--- src/rtl/uart_pkg.sv ---
// Shared definitions for the UART transmit path: byte width, TX sequencer
// states and a constant-width helper.
package uart_pkg;

    localparam int BYTE_W = 8;

    typedef enum logic [1:0] {
        TX_IDLE       = 2'd0,
        TX_LOAD       = 2'd1,
        TX_WAIT_START = 2'd2,
        TX_WAIT_DONE  = 2'd3
    } tx_state_e;

    function automatic int clog2(input int value);
        int result;
        result = 0;
        for (int i = 0; i < 31; i++) begin
            if ((32'sd1 <<< i) < value) begin
                result = i + 1;
            end
        end
        return result;
    endfunction

endpackage

--- src/rtl/uart_sync_fifo.sv ---
// Single-clock FIFO with registered occupancy; full/empty come from the level.
module uart_sync_fifo #(
    parameter int WIDTH = 8,
    parameter int DEPTH = 16
) (
    input  logic                       clk,
    input  logic                       rst_n,
    input  logic                       push_i,
    input  logic [WIDTH-1:0]           wdata_i,
    input  logic                       pop_i,
    output logic [WIDTH-1:0]           rdata_o,
    output logic [$clog2(DEPTH+1)-1:0] level_o,
    output logic                       full_o,
    output logic                       empty_o
);
    localparam int AW = (DEPTH > 1) ? $clog2(DEPTH) : 1;
    localparam int LW = $clog2(DEPTH + 1);

    logic [WIDTH-1:0] mem_q [DEPTH];
    logic [AW-1:0]    wr_ptr_q;
    logic [AW-1:0]    rd_ptr_q;
    logic [LW-1:0]    level_q;
    logic             do_push_s;
    logic             do_pop_s;

    assign full_o    = (level_q == LW'(DEPTH));
    assign empty_o   = (level_q == {LW{1'b0}});
    assign level_o   = level_q;
    assign rdata_o   = mem_q[rd_ptr_q];
    assign do_push_s = push_i & ~full_o;
    assign do_pop_s  = pop_i & ~empty_o;

    // Storage array; contents are don't-care once the pointers reset.
    always_ff @(posedge clk) begin
        if (do_push_s) begin
            mem_q[wr_ptr_q] <= wdata_i;
        end
    end

    // Pointers wrap naturally since DEPTH is a power of two.
    always_ff @(posedge clk) begin
        if (!rst_n) begin
            wr_ptr_q <= {AW{1'b0}};
            rd_ptr_q <= {AW{1'b0}};
            level_q  <= {LW{1'b0}};
        end else begin
            if (do_push_s) begin
                wr_ptr_q <= wr_ptr_q + AW'(1);
            end
            if (do_pop_s) begin
                rd_ptr_q <= rd_ptr_q + AW'(1);
            end
            if (do_push_s && !do_pop_s) begin
                level_q <= level_q + LW'(1);
            end else if (do_pop_s && !do_push_s) begin
                level_q <= level_q - LW'(1);
            end
        end
    end

endmodule

--- src/rtl/uart_tx_scheduler.sv ---
// Round-robin, frame-locked sharing of one UART transmitter between NREQ
// byte producers, with a TX FIFO and a TE/busy handshake sequencer.
module uart_tx_scheduler
    import uart_pkg::*;
#(
    parameter int NREQ     = 4,
    parameter int DEPTH    = 16,
    parameter int START_TO = 64
) (
    input  logic                       clk,
    input  logic                       rst_n,
    input  logic [NREQ-1:0]            req_valid,
    input  logic [8*NREQ-1:0]          req_data,
    input  logic [NREQ-1:0]            req_last,
    output logic [NREQ-1:0]            req_ready,
    output logic [$clog2(NREQ)-1:0]    grant_id,
    output logic                       grant_vld,
    output logic [7:0]                 uart_tx_dr,
    output logic                       uart_tx_te,
    input  logic                       uart_tx_busy,
    output logic [$clog2(DEPTH+1)-1:0] fifo_level,
    output logic                       fifo_full,
    output logic                       fifo_empty,
    output logic                       err_start_to,
    input  logic                       err_clr
);
    localparam int IDW   = $clog2(NREQ);
    localparam int CNT_W = (clog2(START_TO) > 0) ? clog2(START_TO) : 1;

    logic [IDW-1:0]    grant_id_q, grant_id_d;
    logic              grant_vld_q, grant_vld_d;
    logic [IDW-1:0]    rr_ptr_q, rr_ptr_d;
    logic              pick_found_s;
    logic [IDW-1:0]    pick_id_s;
    logic              accept_s;
    logic [BYTE_W-1:0] push_data_s;

    tx_state_e         state_q, state_d;
    logic [BYTE_W-1:0] tx_dr_q, tx_dr_d;
    logic              tx_te_q, tx_te_d;
    logic [CNT_W-1:0]  to_cnt_q, to_cnt_d;
    logic              err_q, err_d;
    logic              pop_s;
    logic              timeout_s;
    logic [BYTE_W-1:0] fifo_rdata_s;
    logic              fifo_full_s;
    logic              fifo_empty_s;

    assign grant_id     = grant_id_q;
    assign grant_vld    = grant_vld_q;
    assign uart_tx_dr   = tx_dr_q;
    assign uart_tx_te   = tx_te_q;
    assign err_start_to = err_q;
    assign fifo_full    = fifo_full_s;
    assign fifo_empty   = fifo_empty_s;
    assign accept_s     = grant_vld_q & ~fifo_full_s & req_valid[grant_id_q];
    assign push_data_s  = req_data[grant_id_q*BYTE_W +: BYTE_W];

    uart_sync_fifo #(
        .WIDTH (BYTE_W),
        .DEPTH (DEPTH)
    ) u_fifo (
        .clk     (clk),
        .rst_n   (rst_n),
        .push_i  (accept_s),
        .wdata_i (push_data_s),
        .pop_i   (pop_s),
        .rdata_o (fifo_rdata_s),
        .level_o (fifo_level),
        .full_o  (fifo_full_s),
        .empty_o (fifo_empty_s)
    );

    // Only the granted requester sees ready, and only while the FIFO has room.
    always_comb begin
        req_ready = {NREQ{1'b0}};
        for (int i = 0; i < NREQ; i++) begin
            if (grant_vld_q && !fifo_full_s && (grant_id_q == IDW'(i))) begin
                req_ready[i] = 1'b1;
            end else begin
                req_ready[i] = 1'b0;
            end
        end
    end

    // Descending scan so the candidate closest to rr_ptr_q wins.
    always_comb begin
        pick_found_s = 1'b0;
        pick_id_s    = {IDW{1'b0}};
        for (int k = NREQ - 1; k >= 0; k--) begin
            if (req_valid[(int'(rr_ptr_q) + k) % NREQ]) begin
                pick_found_s = 1'b1;
                pick_id_s    = IDW'((int'(rr_ptr_q) + k) % NREQ);
            end else begin
                pick_found_s = pick_found_s;
            end
        end
    end

    // Grant is held until the last beat of the frame is accepted.
    always_comb begin
        grant_vld_d = grant_vld_q;
        grant_id_d  = grant_id_q;
        rr_ptr_d    = rr_ptr_q;
        if (grant_vld_q) begin
            if (accept_s && req_last[grant_id_q]) begin
                grant_vld_d = 1'b0;
                rr_ptr_d    = IDW'((int'(grant_id_q) + 1) % NREQ);
            end else begin
                grant_vld_d = 1'b1;
            end
        end else begin
            if (pick_found_s) begin
                grant_vld_d = 1'b1;
                grant_id_d  = pick_id_s;
            end else begin
                grant_vld_d = 1'b0;
            end
        end
    end

    // TX sequencer: pop, pulse TE, then wait for the UART to start and finish.
    always_comb begin
        state_d   = state_q;
        tx_dr_d   = tx_dr_q;
        tx_te_d   = 1'b0;
        to_cnt_d  = to_cnt_q;
        pop_s     = 1'b0;
        timeout_s = 1'b0;
        case (state_q)
            TX_IDLE: begin
                if (!fifo_empty_s && !uart_tx_busy) begin
                    pop_s   = 1'b1;
                    tx_dr_d = fifo_rdata_s;
                    tx_te_d = 1'b1;
                    state_d = TX_LOAD;
                end else begin
                    state_d = TX_IDLE;
                end
            end
            TX_LOAD: begin
                to_cnt_d = {CNT_W{1'b0}};
                state_d  = TX_WAIT_START;
            end
            TX_WAIT_START: begin
                if (uart_tx_busy) begin
                    state_d = TX_WAIT_DONE;
                end else if (to_cnt_q == CNT_W'(START_TO - 2)) begin
                    timeout_s = 1'b1;
                    state_d   = TX_IDLE;
                end else begin
                    to_cnt_d = to_cnt_q + CNT_W'(1);
                end
            end
            TX_WAIT_DONE: begin
                if (!uart_tx_busy) begin
                    state_d = TX_IDLE;
                end else begin
                    state_d = TX_WAIT_DONE;
                end
            end
            default: begin
                state_d = TX_IDLE;
            end
        endcase
        if (timeout_s) begin
            err_d = 1'b1;
        end else if (err_clr) begin
            err_d = 1'b0;
        end else begin
            err_d = err_q;
        end
    end

    // State registers for arbiter and TX sequencer.
    always_ff @(posedge clk) begin
        if (!rst_n) begin
            grant_vld_q <= 1'b0;
            grant_id_q  <= {IDW{1'b0}};
            rr_ptr_q    <= {IDW{1'b0}};
            state_q     <= TX_IDLE;
            tx_dr_q     <= 8'h00;
            tx_te_q     <= 1'b0;
            to_cnt_q    <= {CNT_W{1'b0}};
            err_q       <= 1'b0;
        end else begin
            grant_vld_q <= grant_vld_d;
            grant_id_q  <= grant_id_d;
            rr_ptr_q    <= rr_ptr_d;
            state_q     <= state_d;
            tx_dr_q     <= tx_dr_d;
            tx_te_q     <= tx_te_d;
            to_cnt_q    <= to_cnt_d;
            err_q       <= err_d;
        end
    end

endmodule

--- config.mk ---
export PLATFORM = ihp-sg13g2
export DESIGN_NAME = uart_tx_scheduler
export DESIGN_NICKNAME = d
export VERILOG_FILES = /design/src/rtl/uart_pkg.sv /design/src/rtl/uart_sync_fifo.sv /design/src/rtl/uart_tx_scheduler.sv
export SDC_FILE = /design/constraint.sdc
export NUM_CORES = 1
export LEC_CHECK = 0
export BUFFER_PORTS_ARGS = -buffer_cell sg13g2_buf_4
export CAP_MARGIN = 10
export CORE_MARGIN = 22
export CORE_UTILIZATION = 23
export DETAILED_ROUTE_END_ITERATION = 7
export PLACE_DENSITY = 0.39
export SYNTH_ARGS = -nofsm -noshare
export SYNTH_HDL_FRONTEND = slang
export SYNTH_SLANG_ARGS = --single-unit
--- constraint.sdc ---
create_clock -name clk -period 1.7 [get_ports clk]
set_clock_uncertainty 0.15 [all_clocks]
set_input_delay 0.085 -clock clk [delete_from_list [all_inputs] [get_ports clk]]
set_output_delay 0.085 -clock clk [all_outputs]
set_load 0.02 [all_outputs]
==> results of run 1 <==
cells in the final DEF (no fill, tap or decap), types with 2 or more instances in the layout:
cell type	count
a21o_1	2
a21oi_1	22
a221oi_1	5
a22oi_1	3
and2_1	5
and3_1	5
buf_1	46
buf_16	18
buf_2	24
buf_4	76
buf_8	38
dfrbpq_1	164
dlygate4sd3_1	16
inv_1	18
mux2_1	132
mux4_1	50
nand2_1	30
nand2b_1	2
nand3_1	22
nand4_1	11
nor2_1	27
nor2b_1	7
nor3_1	6
nor4_1	2
o21ai_1	9
or2_1	4
or3_1	4
or4_1	2
tiehi	164
xnor2_1	4
xor2_1	5
registers in the layout, summed over array words and instances, names as in the netlist, 2 cells and up:
signal and flops:
u_fifo.mem_q 128, uart_tx_dr 8, to_cnt_q 6, u_fifo.level_o 5, u_fifo.rd_ptr_q 4, u_fifo.wr_ptr_q 4
grant_id 2, rr_ptr_q 2, state_q 2
area by class of cell:
class	count	area, sq um
inverters	15	83.5
fillers	4231	45900
repair buffers	169	2120
multi-input cells	365	6050
tie cells	164	1190
clock inverters	4	21.8
flip-flops and latches	164	8030
clock buffers	49	1500
cells by family after synthesis:
kind of cell	Yosys count	share of synthesized area, %
AO/OA/AOI/OAI	42	2.81
XOR/XNOR	9	0.862
buffers and inverters	79	7.00
flip-flops	164	53.0
multiplexers	182	28.4
other	1	0.0479
AND/OR/NAND/NOR	132	7.88
worst max path at each step:
stage | slack [ps] | endpoint | cells past startpoint | from
final | 90 | req_ready[2] | 5 | grant_id[1]
after floorplan | 130 | u_fifo.mem_q[2][0] | 9 | u_fifo.level_o[2]
after global placement | 70 | u_fifo.mem_q[0][1] | 5 | grant_id[0]
after detailed placement | 70 | u_fifo.mem_q[4][1] | 5 | grant_id[0]
after global routing | 2 | u_fifo.mem_q[11][6] | 7 | grant_id[0]
after CTS | 20 | u_fifo.mem_q[9][2] | 5 | grant_id[0]
timing repair:
item | CTS | global route
resized for setup | 0 | 7
setup endpoints to repair | 1 | 19
hold buffers | 16 | 0
setup buffers | 1 | 0
pin swaps | 1 | 1
endpoints found under the hold margin | 19 | 0
worst max-delay path, delay by kind of cell, from the launching register on:
family                 cells  cell delay [ps]
and+or+nand+nor            1              120
buffers and inverters      4              690
DFF                        1              200
per-layer routing:
| metal | up-vias | wire (um) | track usage [%] |
|---|---|---|---|
| Metal4 | 0 | 139 | 0 |
| Metal1 | 2879 | - | - |
| Metal3 | 21 | 14700 | 8.11 |
| Metal5 | - | 0 | 0 |
| Metal2 | 2390 | 17000 | 11.2 |
power groups by stage:
stage / Clock (mW) / Combinational [mW] / Sequential (mW)
final: 4.13 / 1.97 / 5.89
after global routing: 4.38 / 2.17 / 5.93
after CTS: 4.20 / 2.01 / 5.90
after detailed placement: 0 / 1.96 / 5.95
after global placement: 0 / 1.97 / 5.95
after floorplan: 0 / 1.34 / 5.94
per-stage QoR:
| step | instance area, sq um | util (%) |
|---|---|---|
| 2_1_floorplan | 16300 | - |
| 3_3_place_gp | 17200 | 26.5 |
| 3_5_place_dp | 17200 | 26.5 |
| 6_report | 19000 | 29.3 |
| 4_1_cts | 19000 | 29.2 |
| 5_1_grt | 19000 | 29.3 |
==> qor.csv, run 1 <==
metric,value,unit
GR Util All Layers,4.76,%
Tcrit/Tclk final,94.9,%
RePlAce Congestion,0.474,
worst vdd ir,0.00496,V
Final #Nets,972,
Hold Path Class,in -> reg,
Die W,301,um
IO buf count,67,
Min-Delay Endpoint,u_fifo.mem_q[11][4],
Synth area leader,dfrbpq_1,
P_int,9.58,mW
row cnt,67,
"Seq/Total Area, Yosys",53.0,%
pre-CTS setup slack,74.8,ps
Post-Syn Instances,609,
unrepaired setup endpoints after global routing,false,
Reg2Reg Depth,4,
Clock H-tree levels,5,
clock sinks,164,
Post-synth top flop,dfrbpq_1,
max-cap violations,0,
post-synth cell types,37,
post-synth top area share,53.0,%
DR WL/cell,34.2,um
n_diodes,0,
DRC Markers,0,
placed insts,860,
CTS tree,done,
post-route ant nets,0,
outcome,"complete, but fails checks",
Worst-path clk slew,30,ps
actual slew at the worst max-slew pin,348,ps
Clock power frac,34.5,%
largest net degree at the start of global routing,17,
dpl hpwl,24.2,mm
WL final,31.8,mm
clock period minus worst slack,1610,ps
Root Buffer Master,buf_8,
Rel. slew slack,86.1,%
WP data required,1460,ps
Setup WS post-layout,87.3,ps
register share of total power,49.1,%
synth cell count leaders,"164 x dfrbpq_1, 132 x mux2_1, 50 x mux4_1",
leakage,2990,nW
max-fanout violation count,1,
Well-Tap Cells,0,
die area,90400,sq um
fmax,0.620,GHz
Via Count,5290,
Syn. warnings,1,
first-pass GRT wire length,47.1,mm
P_sw,2.41,mW
crit end category,output pin,
Power Dens Cells,631,nW/um^2
CORE AREA,64900,sq um
"FF+latch count, synth",164,
fraction of layout cells with a size suffix above 1,17.4,%
die height,301,um
reg2reg end,u_fifo.mem_q[9][2],
Pins Over Slew Limit,0,
CP max-delay cell,buf_2,
Vias/cell,5.69,
r2r setup slk,100,ps
"Clk Latency, worst-skew pair",380,ps
Overflow after GRT,0,
combinational cell fraction of total power,16.4,%
syn avg cell area,24.9,sq um
violated checks,fanout limit,
CP Max Fanout,8,
DRT Pass-1 Iters,4,
Top Ports,68,
CP Launch Type,flip-flop,
vias in the first global route,6041,
Non-Filler Instances,930,
"Power, Total",12.0,mW
Worst path max stage delay,270,ps
minimum hold slack,18.4,ps
R2R Path Start,grant_id[1],
initial core utilization,23.3,%
endpoints failing setup,0,
final hold vios,0,
CTS Buf Count,49,
Fin Setup TNS,0,ps
"count leader, synth",dfrbpq_1,
Initial DRC Count,150,
hold depth,3,
Sw Share,20.1,%
area delta synth->final,25.4,%
initial antenna violation count,0,
CP Class,reg -> out,
hold wc startpoint,req_data[20],
Clock Tree Buf Depth,3,
most area-consuming cells after synthesis,"dfrbpq_1 53%, mux2_1 16%, mux4_1 13%",
crit-path cells,"buf_2, buf_1, inv_1, nor3_1, buf_4",
Syn Std Cell Area,15200,sq um
CP arrival,1380,ps
Note: power is estimated with default switching activity, not from simulation.
==> inputs of run 2 (changes only) <==
- GPL_TIMING_DRIVEN: not set -> 0
- SETUP_SLACK_MARGIN: not set -> 0.3
==> run 2 against run 1 <==
- the run still ends with fanout limit unresolved
- wire length rose by 8.6%
- power rose by 5.8%
- setup slack got worse by 54 ps
- count of clock-buffer cells in the layout did not move
- fmax fell by 3.2%
- sequential power barely moved
- sequential share of layout area fell by 3.0 points
- combinational power rose by 36%
- via count rose by 1.9%
- critical endpoint is now u_fifo.rd_ptr_q[0]
==> qor.csv, run 2 (synthesis gave the netlist of run 1 again) <==
metric,value,unit,change
outcome,"complete, but fails checks",,unchanged
violated checks,fanout limit,,unchanged
WP data required,1800,ps,was 1460 ps
combinational cell fraction of total power,21.1,%,was 16.4%
Fin Setup TNS,0,ps,unchanged
Worst-path clk slew,30,ps,about the same
DR WL/cell,35.6,um,was 34.2 um
CP max-delay cell,dfrbpq_2,,was buf_2
clock sinks,164,,unchanged
Initial DRC Count,194,,was 150
initial core utilization,23.3,%,unchanged
max-cap violations,0,,unchanged
clock period minus worst slack,1670,ps,was 1610 ps
WL final,34.6,mm,was 31.8 mm
minimum hold slack,39.7,ps,was 18.4 ps
fraction of layout cells with a size suffix above 1,24.2,%,was 17.4%
Well-Tap Cells,0,,unchanged
Setup WS post-layout,33.4,ps,was 87.3 ps
Vias/cell,5.54,,was 5.69
leakage,2940,nW,was 2990 nW
CP arrival,1770,ps,was 1380 ps
CTS Buf Count,49,,unchanged
CP Class,reg -> reg,,was reg -> out
CP Launch Type,flip-flop,,unchanged
Pins Over Slew Limit,0,,unchanged
most frequent cells in the layout,"164 x tiehi, 160 x dfrbpq_1, 132 x mux2_1",,"was 164 x dfrbpq_1, 164 x tiehi, 132 x mux2_1"
Clock power frac,32.6,%,was 34.5%
r2r setup slk,30,ps,was 100 ps
Sw Share,20.6,%,was 20.1%
unrepaired setup endpoints after global routing,true,,was false
WP buf/inv,10,,was 4
vias in the first global route,6165,,was 6041
max reg flops,128,,unchanged
actual slew at the worst max-slew pin,305,ps,was 348 ps
die area,90400,sq um,unchanged
Die W,301,um,unchanged
largest net degree at the start of global routing,17,,unchanged
max-fanout violation count,1,,unchanged
Hold Path Class,in -> reg,,unchanged
P_sw,2.61,mW,was 2.41 mW
CTS tree,done,,unchanged
fmax,0.600,GHz,was 0.620 GHz
CP Max Fanout,8,,unchanged
"leading cell type in the layout, fill and taps excluded",tiehi,,
crit end category,flip-flop,,was output pin
Top reg by flops,u_fifo.mem_q,,unchanged
initial antenna violation count,0,,unchanged
post-route ant nets,0,,unchanged
crit-path cells,"buf_8, buf_16, buf_1, buf_16, nor4_2, buf_1, buf_1, buf_2, buf_2, a21oi_2, buf_8, buf_8, xnor2_1, nor2_1",,"was buf_2, buf_1, inv_1, nor3_1, buf_4"
Final #Nets,1015,,was 972
"Core Util, Final",31.6,%,was 29.3%
Worst path max stage delay,190,ps,was 270 ps
Via Count,5392,,was 5290
Clock Tree Buf Depth,3,,unchanged
pre-CTS setup slack,-639,ps,was 74.8 ps
Final Instance Area,20500,sq um,was 19000 sq um
first-pass GRT wire length,49.9,mm,was 47.1 mm
Power Dens Cells,619,nW/um^2,was 631 nW/um^2
row cnt,67,,unchanged
"Clk Latency, worst-skew pair",370,ps,was 380 ps
worst vdd ir,0.00712,V,was 0.00496 V
die height,301,um,unchanged
Root Buffer Master,buf_8,,unchanged
GR Util All Layers,5.14,%,was 4.76%
Tcrit/Tclk final,98.0,%,was 94.9%
Overflow after GRT,0,,unchanged
P_int,10.1,mW,was 9.58 mW
Area after DPL,17500,sq um,was 17200 sq um
RePlAce Congestion,0.486,,was 0.474
final hold vios,0,,unchanged
dpl hpwl,25.1,mm,was 24.2 mm
CORE AREA,64900,sq um,unchanged
area delta synth->final,35.3,%,was 25.4%
Clock H-tree levels,5,,unchanged
n_diodes,0,,unchanged
DRT Pass-1 Iters,4,,unchanged
cell family with most CP delay,buffers and inverters,,unchanged
IO buf count,67,,unchanged
register share of total power,46.3,%,was 49.1%
endpoints failing setup,0,,unchanged
Top Ports,68,,unchanged
Rel. slew slack,87.8,%,was 86.1%
DRC Markers,0,,unchanged
run 2: changes by cell type in the layout (fill, tap and decap cells not counted), moves of 7 or more:
cell    previous run  this run
buf_8             38        88
buf_1             46        35
buf_2             24        15
buf_16            18        25
buf_4             76        85
run 2: per-layer routing:
| layer | part of all wire [%] | up-vias | GRT usage [%] | wire, um |
|---|---|---|---|---|
| Metal3 | 48 | 38 | 9.10 | 16700 |
| Metal2 | 51 | 2380 | 11.7 | 17700 |
| Metal1 | - | 2974 | - | - |
| Metal5 | 0 | - | 0 | 0 |
| Metal4 | 0.44 | 0 | 0 | 152 |
run 2: what timing repair did:
item	CTS	global route
cloned	0	0
pin swaps	11	8
endpoints found under the hold margin	17	0
setup endpoints to repair	164	164
setup buffers	34	3
gates resized for setup	125	18
hold buffers	13	0
run 2: worst reg2reg max path, stage by stage, from the launching register on:
cell      delay, ps
dfrbpq_2        190
buf_8            80
buf_16           70
buf_1           100
buf_16           90
nor4_2          130
buf_1           110
buf_1            60
buf_2            80
buf_2            80
a21oi_2          90
buf_8           100
buf_8            90
xnor2_1          90
nor2_1           50
run 2: path summary, 6_finish.rpt:
kind                                   startpoint                  to  cells past startpoint
worst max-delay path            u_fifo.level_o[0]  u_fifo.rd_ptr_q[0]                     14
worst min-delay path                  req_data[7]  u_fifo.mem_q[2][7]                      4
worst max register to register  u_fifo.level_o[0]  u_fifo.rd_ptr_q[0]                     14
worst min register to register      uart_tx_dr[0]       uart_tx_dr[0]                      2
run 2: layout make-up:
| type | instances | area [sq um] |
|---|---|---|
| Inverter | 15 | 88.9 |
| Fill cell | 4156 | 44400 |
| Sequential cell | 164 | 8040 |
| Clock inverter | 4 | 21.8 |
| Buffer | 64 | 1250 |
| Clock buffer | 49 | 1500 |
| Multi-Input combinational cell | 365 | 6110 |
| Timing Repair Buffer | 148 | 2290 |
| Tie cell | 164 | 1190 |
run 2: through the flow:
step	cells	total power, mW
after global placement	839	8.00
final	973	12.7
after global routing	973	13.2
after CTS	970	12.8
after detailed placement	870	8.07
after floorplan	772	7.28
run 2: power groups by stage:
stage	registers (mW)	clock network, mW	logic (mW)
after detailed placement	5.92	0	2.15
after global routing	5.91	4.39	2.89
after global placement	5.93	0	2.07
final	5.88	4.14	2.67
after CTS	5.88	4.22	2.65
after floorplan	5.94	0	1.34
==> inputs of run 3 (changes only) <==
- CORE_UTILIZATION: 23 -> 35
- PLACE_DENSITY: 0.39 -> 0.53
==> run 3 against run 2 <==
- the run still ends with fanout limit unresolved
- sequential share of layout area fell by 0.11 points
- register-to-register slack worse by 20 ps
- core utilization rose by 17 points
- wire length decreased by 5.0%
- critical path depth is 2 lower
- combinational power increased by 7.9%
- non-clock buffer count is 10 higher
- die area shrank 30%
- cell area up 0.31%
- setup slack worse by 18 ps
- via count grew 5.6%
- global-route usage up 1.8 points
- critical path type unchanged
- largest power group unchanged
==> qor.csv, run 3 (synthesis gave the netlist of run 1 again) <==
metric,value,unit,change
first-pass GRT wire length,49.2,mm,was 49.9 mm
most frequent cells in the layout,"164 x tiehi, 159 x dfrbpq_1, 132 x mux2_1",,"was 164 x tiehi, 160 x dfrbpq_1, 132 x mux2_1"
Pins Over Slew Limit,0,,unchanged
vias in the first global route,6195,,was 6165
Rel. slew slack,86.8,%,was 87.8%
max-cap violations,0,,unchanged
clock period minus worst slack,1680,ps,was 1670 ps
footprint of the multi-input gates,6190,sq um,was 6110 sq um
endpoints failing setup,0,,unchanged
DRC Markers,0,,unchanged
Clock power frac,31.8,%,was 32.6%
CP max-delay cell,mux4_1,,was dfrbpq_2
max-fanout violation count,1,,unchanged
DRT Pass-1 Iters,4,,unchanged
CTS Buf Count,49,,unchanged
Initial DRC Count,312,,was 194
initial core utilization,35.7,%,was 23.3%
"Core Util, Final",48.5,%,was 31.6%
outcome,"complete, but fails checks",,unchanged
CP Class,reg -> reg,,unchanged
Final #Nets,1025,,was 1015
DR WL/cell,33.4,um,was 35.6 um
area delta synth->final,35.7,%,was 35.3%
die area,63500,sq um,was 90400 sq um
Tcrit/Tclk final,99.1,%,was 98.0%
"leading cell type in the layout, fill and taps excluded",tiehi,,unchanged
post-route ant nets,0,,unchanged
dpl hpwl,23.8,mm,was 25.1 mm
CP arrival,1780,ps,was 1770 ps
Overflow after GRT,0,,unchanged
IO buf count,67,,unchanged
P_int,10.2,mW,was 10.1 mW
largest net degree at the start of global routing,17,,unchanged
WP data required,1800,ps,about the same
Via Count,5692,,was 5392
Die W,252,um,was 301 um
Power Dens Cells,626,nW/um^2,was 619 nW/um^2
minimum hold slack,32.1,ps,was 39.7 ps
RePlAce Congestion,0.496,,was 0.486
Hold Path Class,in -> reg,,unchanged
Clock H-tree levels,5,,unchanged
fill cell count,2318,,was 4156
CTS tree,done,,unchanged
Top Ports,68,,unchanged
max reg flops,128,,unchanged
Sw Share,20.8,%,was 20.6%
final hold vios,0,,unchanged
register share of total power,45.8,%,was 46.3%
"Clk Latency, worst-skew pair",370,ps,about the same
fmax,0.594,GHz,was 0.600 GHz
worst vdd ir,0.00861,V,was 0.00712 V
"Power, Total",12.9,mW,was 12.7 mW
die height,252,um,was 301 um
Worst path max stage delay,210,ps,was 190 ps
CP most frequent cell,buf_8,,
Reg2Reg Depth,12,,was 14
register area,8040,sq um,about the same
crit-path cells,"buf_16, mux4_1, buf_8, inv_4, nor2_2, buf_8, buf_16, buf_8, buf_8, nand4_1, buf_8, mux2_1",,"was buf_8, buf_16, buf_1, buf_16, nor4_2, buf_1, buf_1, buf_2, buf_2, a21oi_2, buf_8, buf_8, xnor2_1, nor2_1"
n_diodes,0,,unchanged
hold depth,6,,was 4
actual slew at the worst max-slew pin,330,ps,was 305 ps
row cnt,54,,was 67
WL final,32.8,mm,was 34.6 mm
CORE AREA,42400,sq um,was 64900 sq um
Well-Tap Cells,0,,unchanged
Vias/cell,5.78,,was 5.54
unrepaired setup endpoints after global routing,true,,unchanged
Top reg by flops,u_fifo.mem_q,,unchanged
violated checks,fanout limit,,unchanged
clock sinks,164,,unchanged
Clock Tree Buf Depth,3,,unchanged
CP Launch Type,flip-flop,,unchanged
Worst-path clk slew,30,ps,about the same
Root Buffer Master,buf_8,,unchanged
crit end category,flip-flop,,unchanged
P_sw,2.68,mW,was 2.61 mW
initial antenna violation count,0,,unchanged
leakage,1540,nW,was 2940 nW
fraction of layout cells with a size suffix above 1,26.1,%,was 24.2%
combinational cell fraction of total power,22.4,%,was 21.1%
GR Util All Layers,6.95,%,was 5.14%
CP Max Fanout,8,,unchanged
[run 3: cell types whose count changed in the layout (fill, tap and decap cells not counted), moves of 2 or more]
| cell | delta |
|---|---|
| a21oi_2 | +9 |
| nand2_2 | +11 |
| buf_2 | +6 |
| nand2_1 | -11 |
| buf_1 | +12 |
| nor2_1 | -2 |
| nor2_2 | +2 |
| buf_8 | -2 |
| dlygate4sd3_1 | -2 |
| a21oi_1 | -9 |
[run 3: per-stage QoR]
stage | cells | worst slack (ps) | area [sq um] | TNS, ps
floorplan | 772 | 178 | 16300 | 0
global placement | 839 | -86.3 | 17300 | -3720
detailed placement | 870 | -519 | 17500 | -51750
CTS | 975 | -28.6 | 20300 | -409
global route | 984 | -56.8 | 20600 | -2120
finish | 984 | 15.5 | 20600 | 0
[run 3: cell type report]
| cell class | count | area share [%] |
|---|---|---|
| flip-flops and latches | 164 | 39.1 |
| multi-input cells | 365 | 30.1 |
| repair buffers | 158 | 11.3 |
| clock buffers | 50 | 7.35 |
| plain buffers | 64 | 5.84 |
| tie cells | 164 | 5.79 |
| inverters | 15 | 0.432 |
| clock inverters | 4 | 0.106 |
[run 3: power groups by stage]
stage                     Combinational (mW)  Sequential, mW  Clock (mW)
after global routing                    3.05            5.92        4.33
after CTS                               2.76            5.90        4.14
after floorplan                         1.34            5.94           0
after global placement                  2.03            5.92           0
after detailed placement                2.11            5.93           0
final                                   2.88            5.90        4.10
[run 3: timing repair]
action                                  CTS  global route
pin swaps                                25            14
endpoints found under the setup margin  159           166
hold buffers                             10             0
resized for setup                       116            31
cloned                                    0             0
endpoints found under the hold margin    17             0
setup buffers                            41             9
[run 3: worst paths after layout]
check / from / endpoint / slack (ps)
setup reg to reg: grant_id[0] / u_fifo.mem_q[15][6] / 20
hold reg to reg: uart_tx_dr[7] / uart_tx_dr[7] / 150
hold / removal: req_valid[0] / grant_id[0] / 30
setup / recovery: grant_id[0] / u_fifo.mem_q[15][6] / 20
[run 3: layer usage]
layer   vias up  global-route usage [%]  wire length (um)
Metal4        0                  0.0544              1030
Metal3      108                    10.6             13800
Metal5        -                       0                 0
Metal1     3004                       -                 -
Metal2     2580                    17.9             18000
[run 3: worst max-delay path: cells and delay by family, from the launching register on]
kind | cells | cell delay [ps]
and+or+nand+nor | 2 | 230
buffers and inverters | 8 | 630
muxes | 2 | 360
DFF | 1 | 200
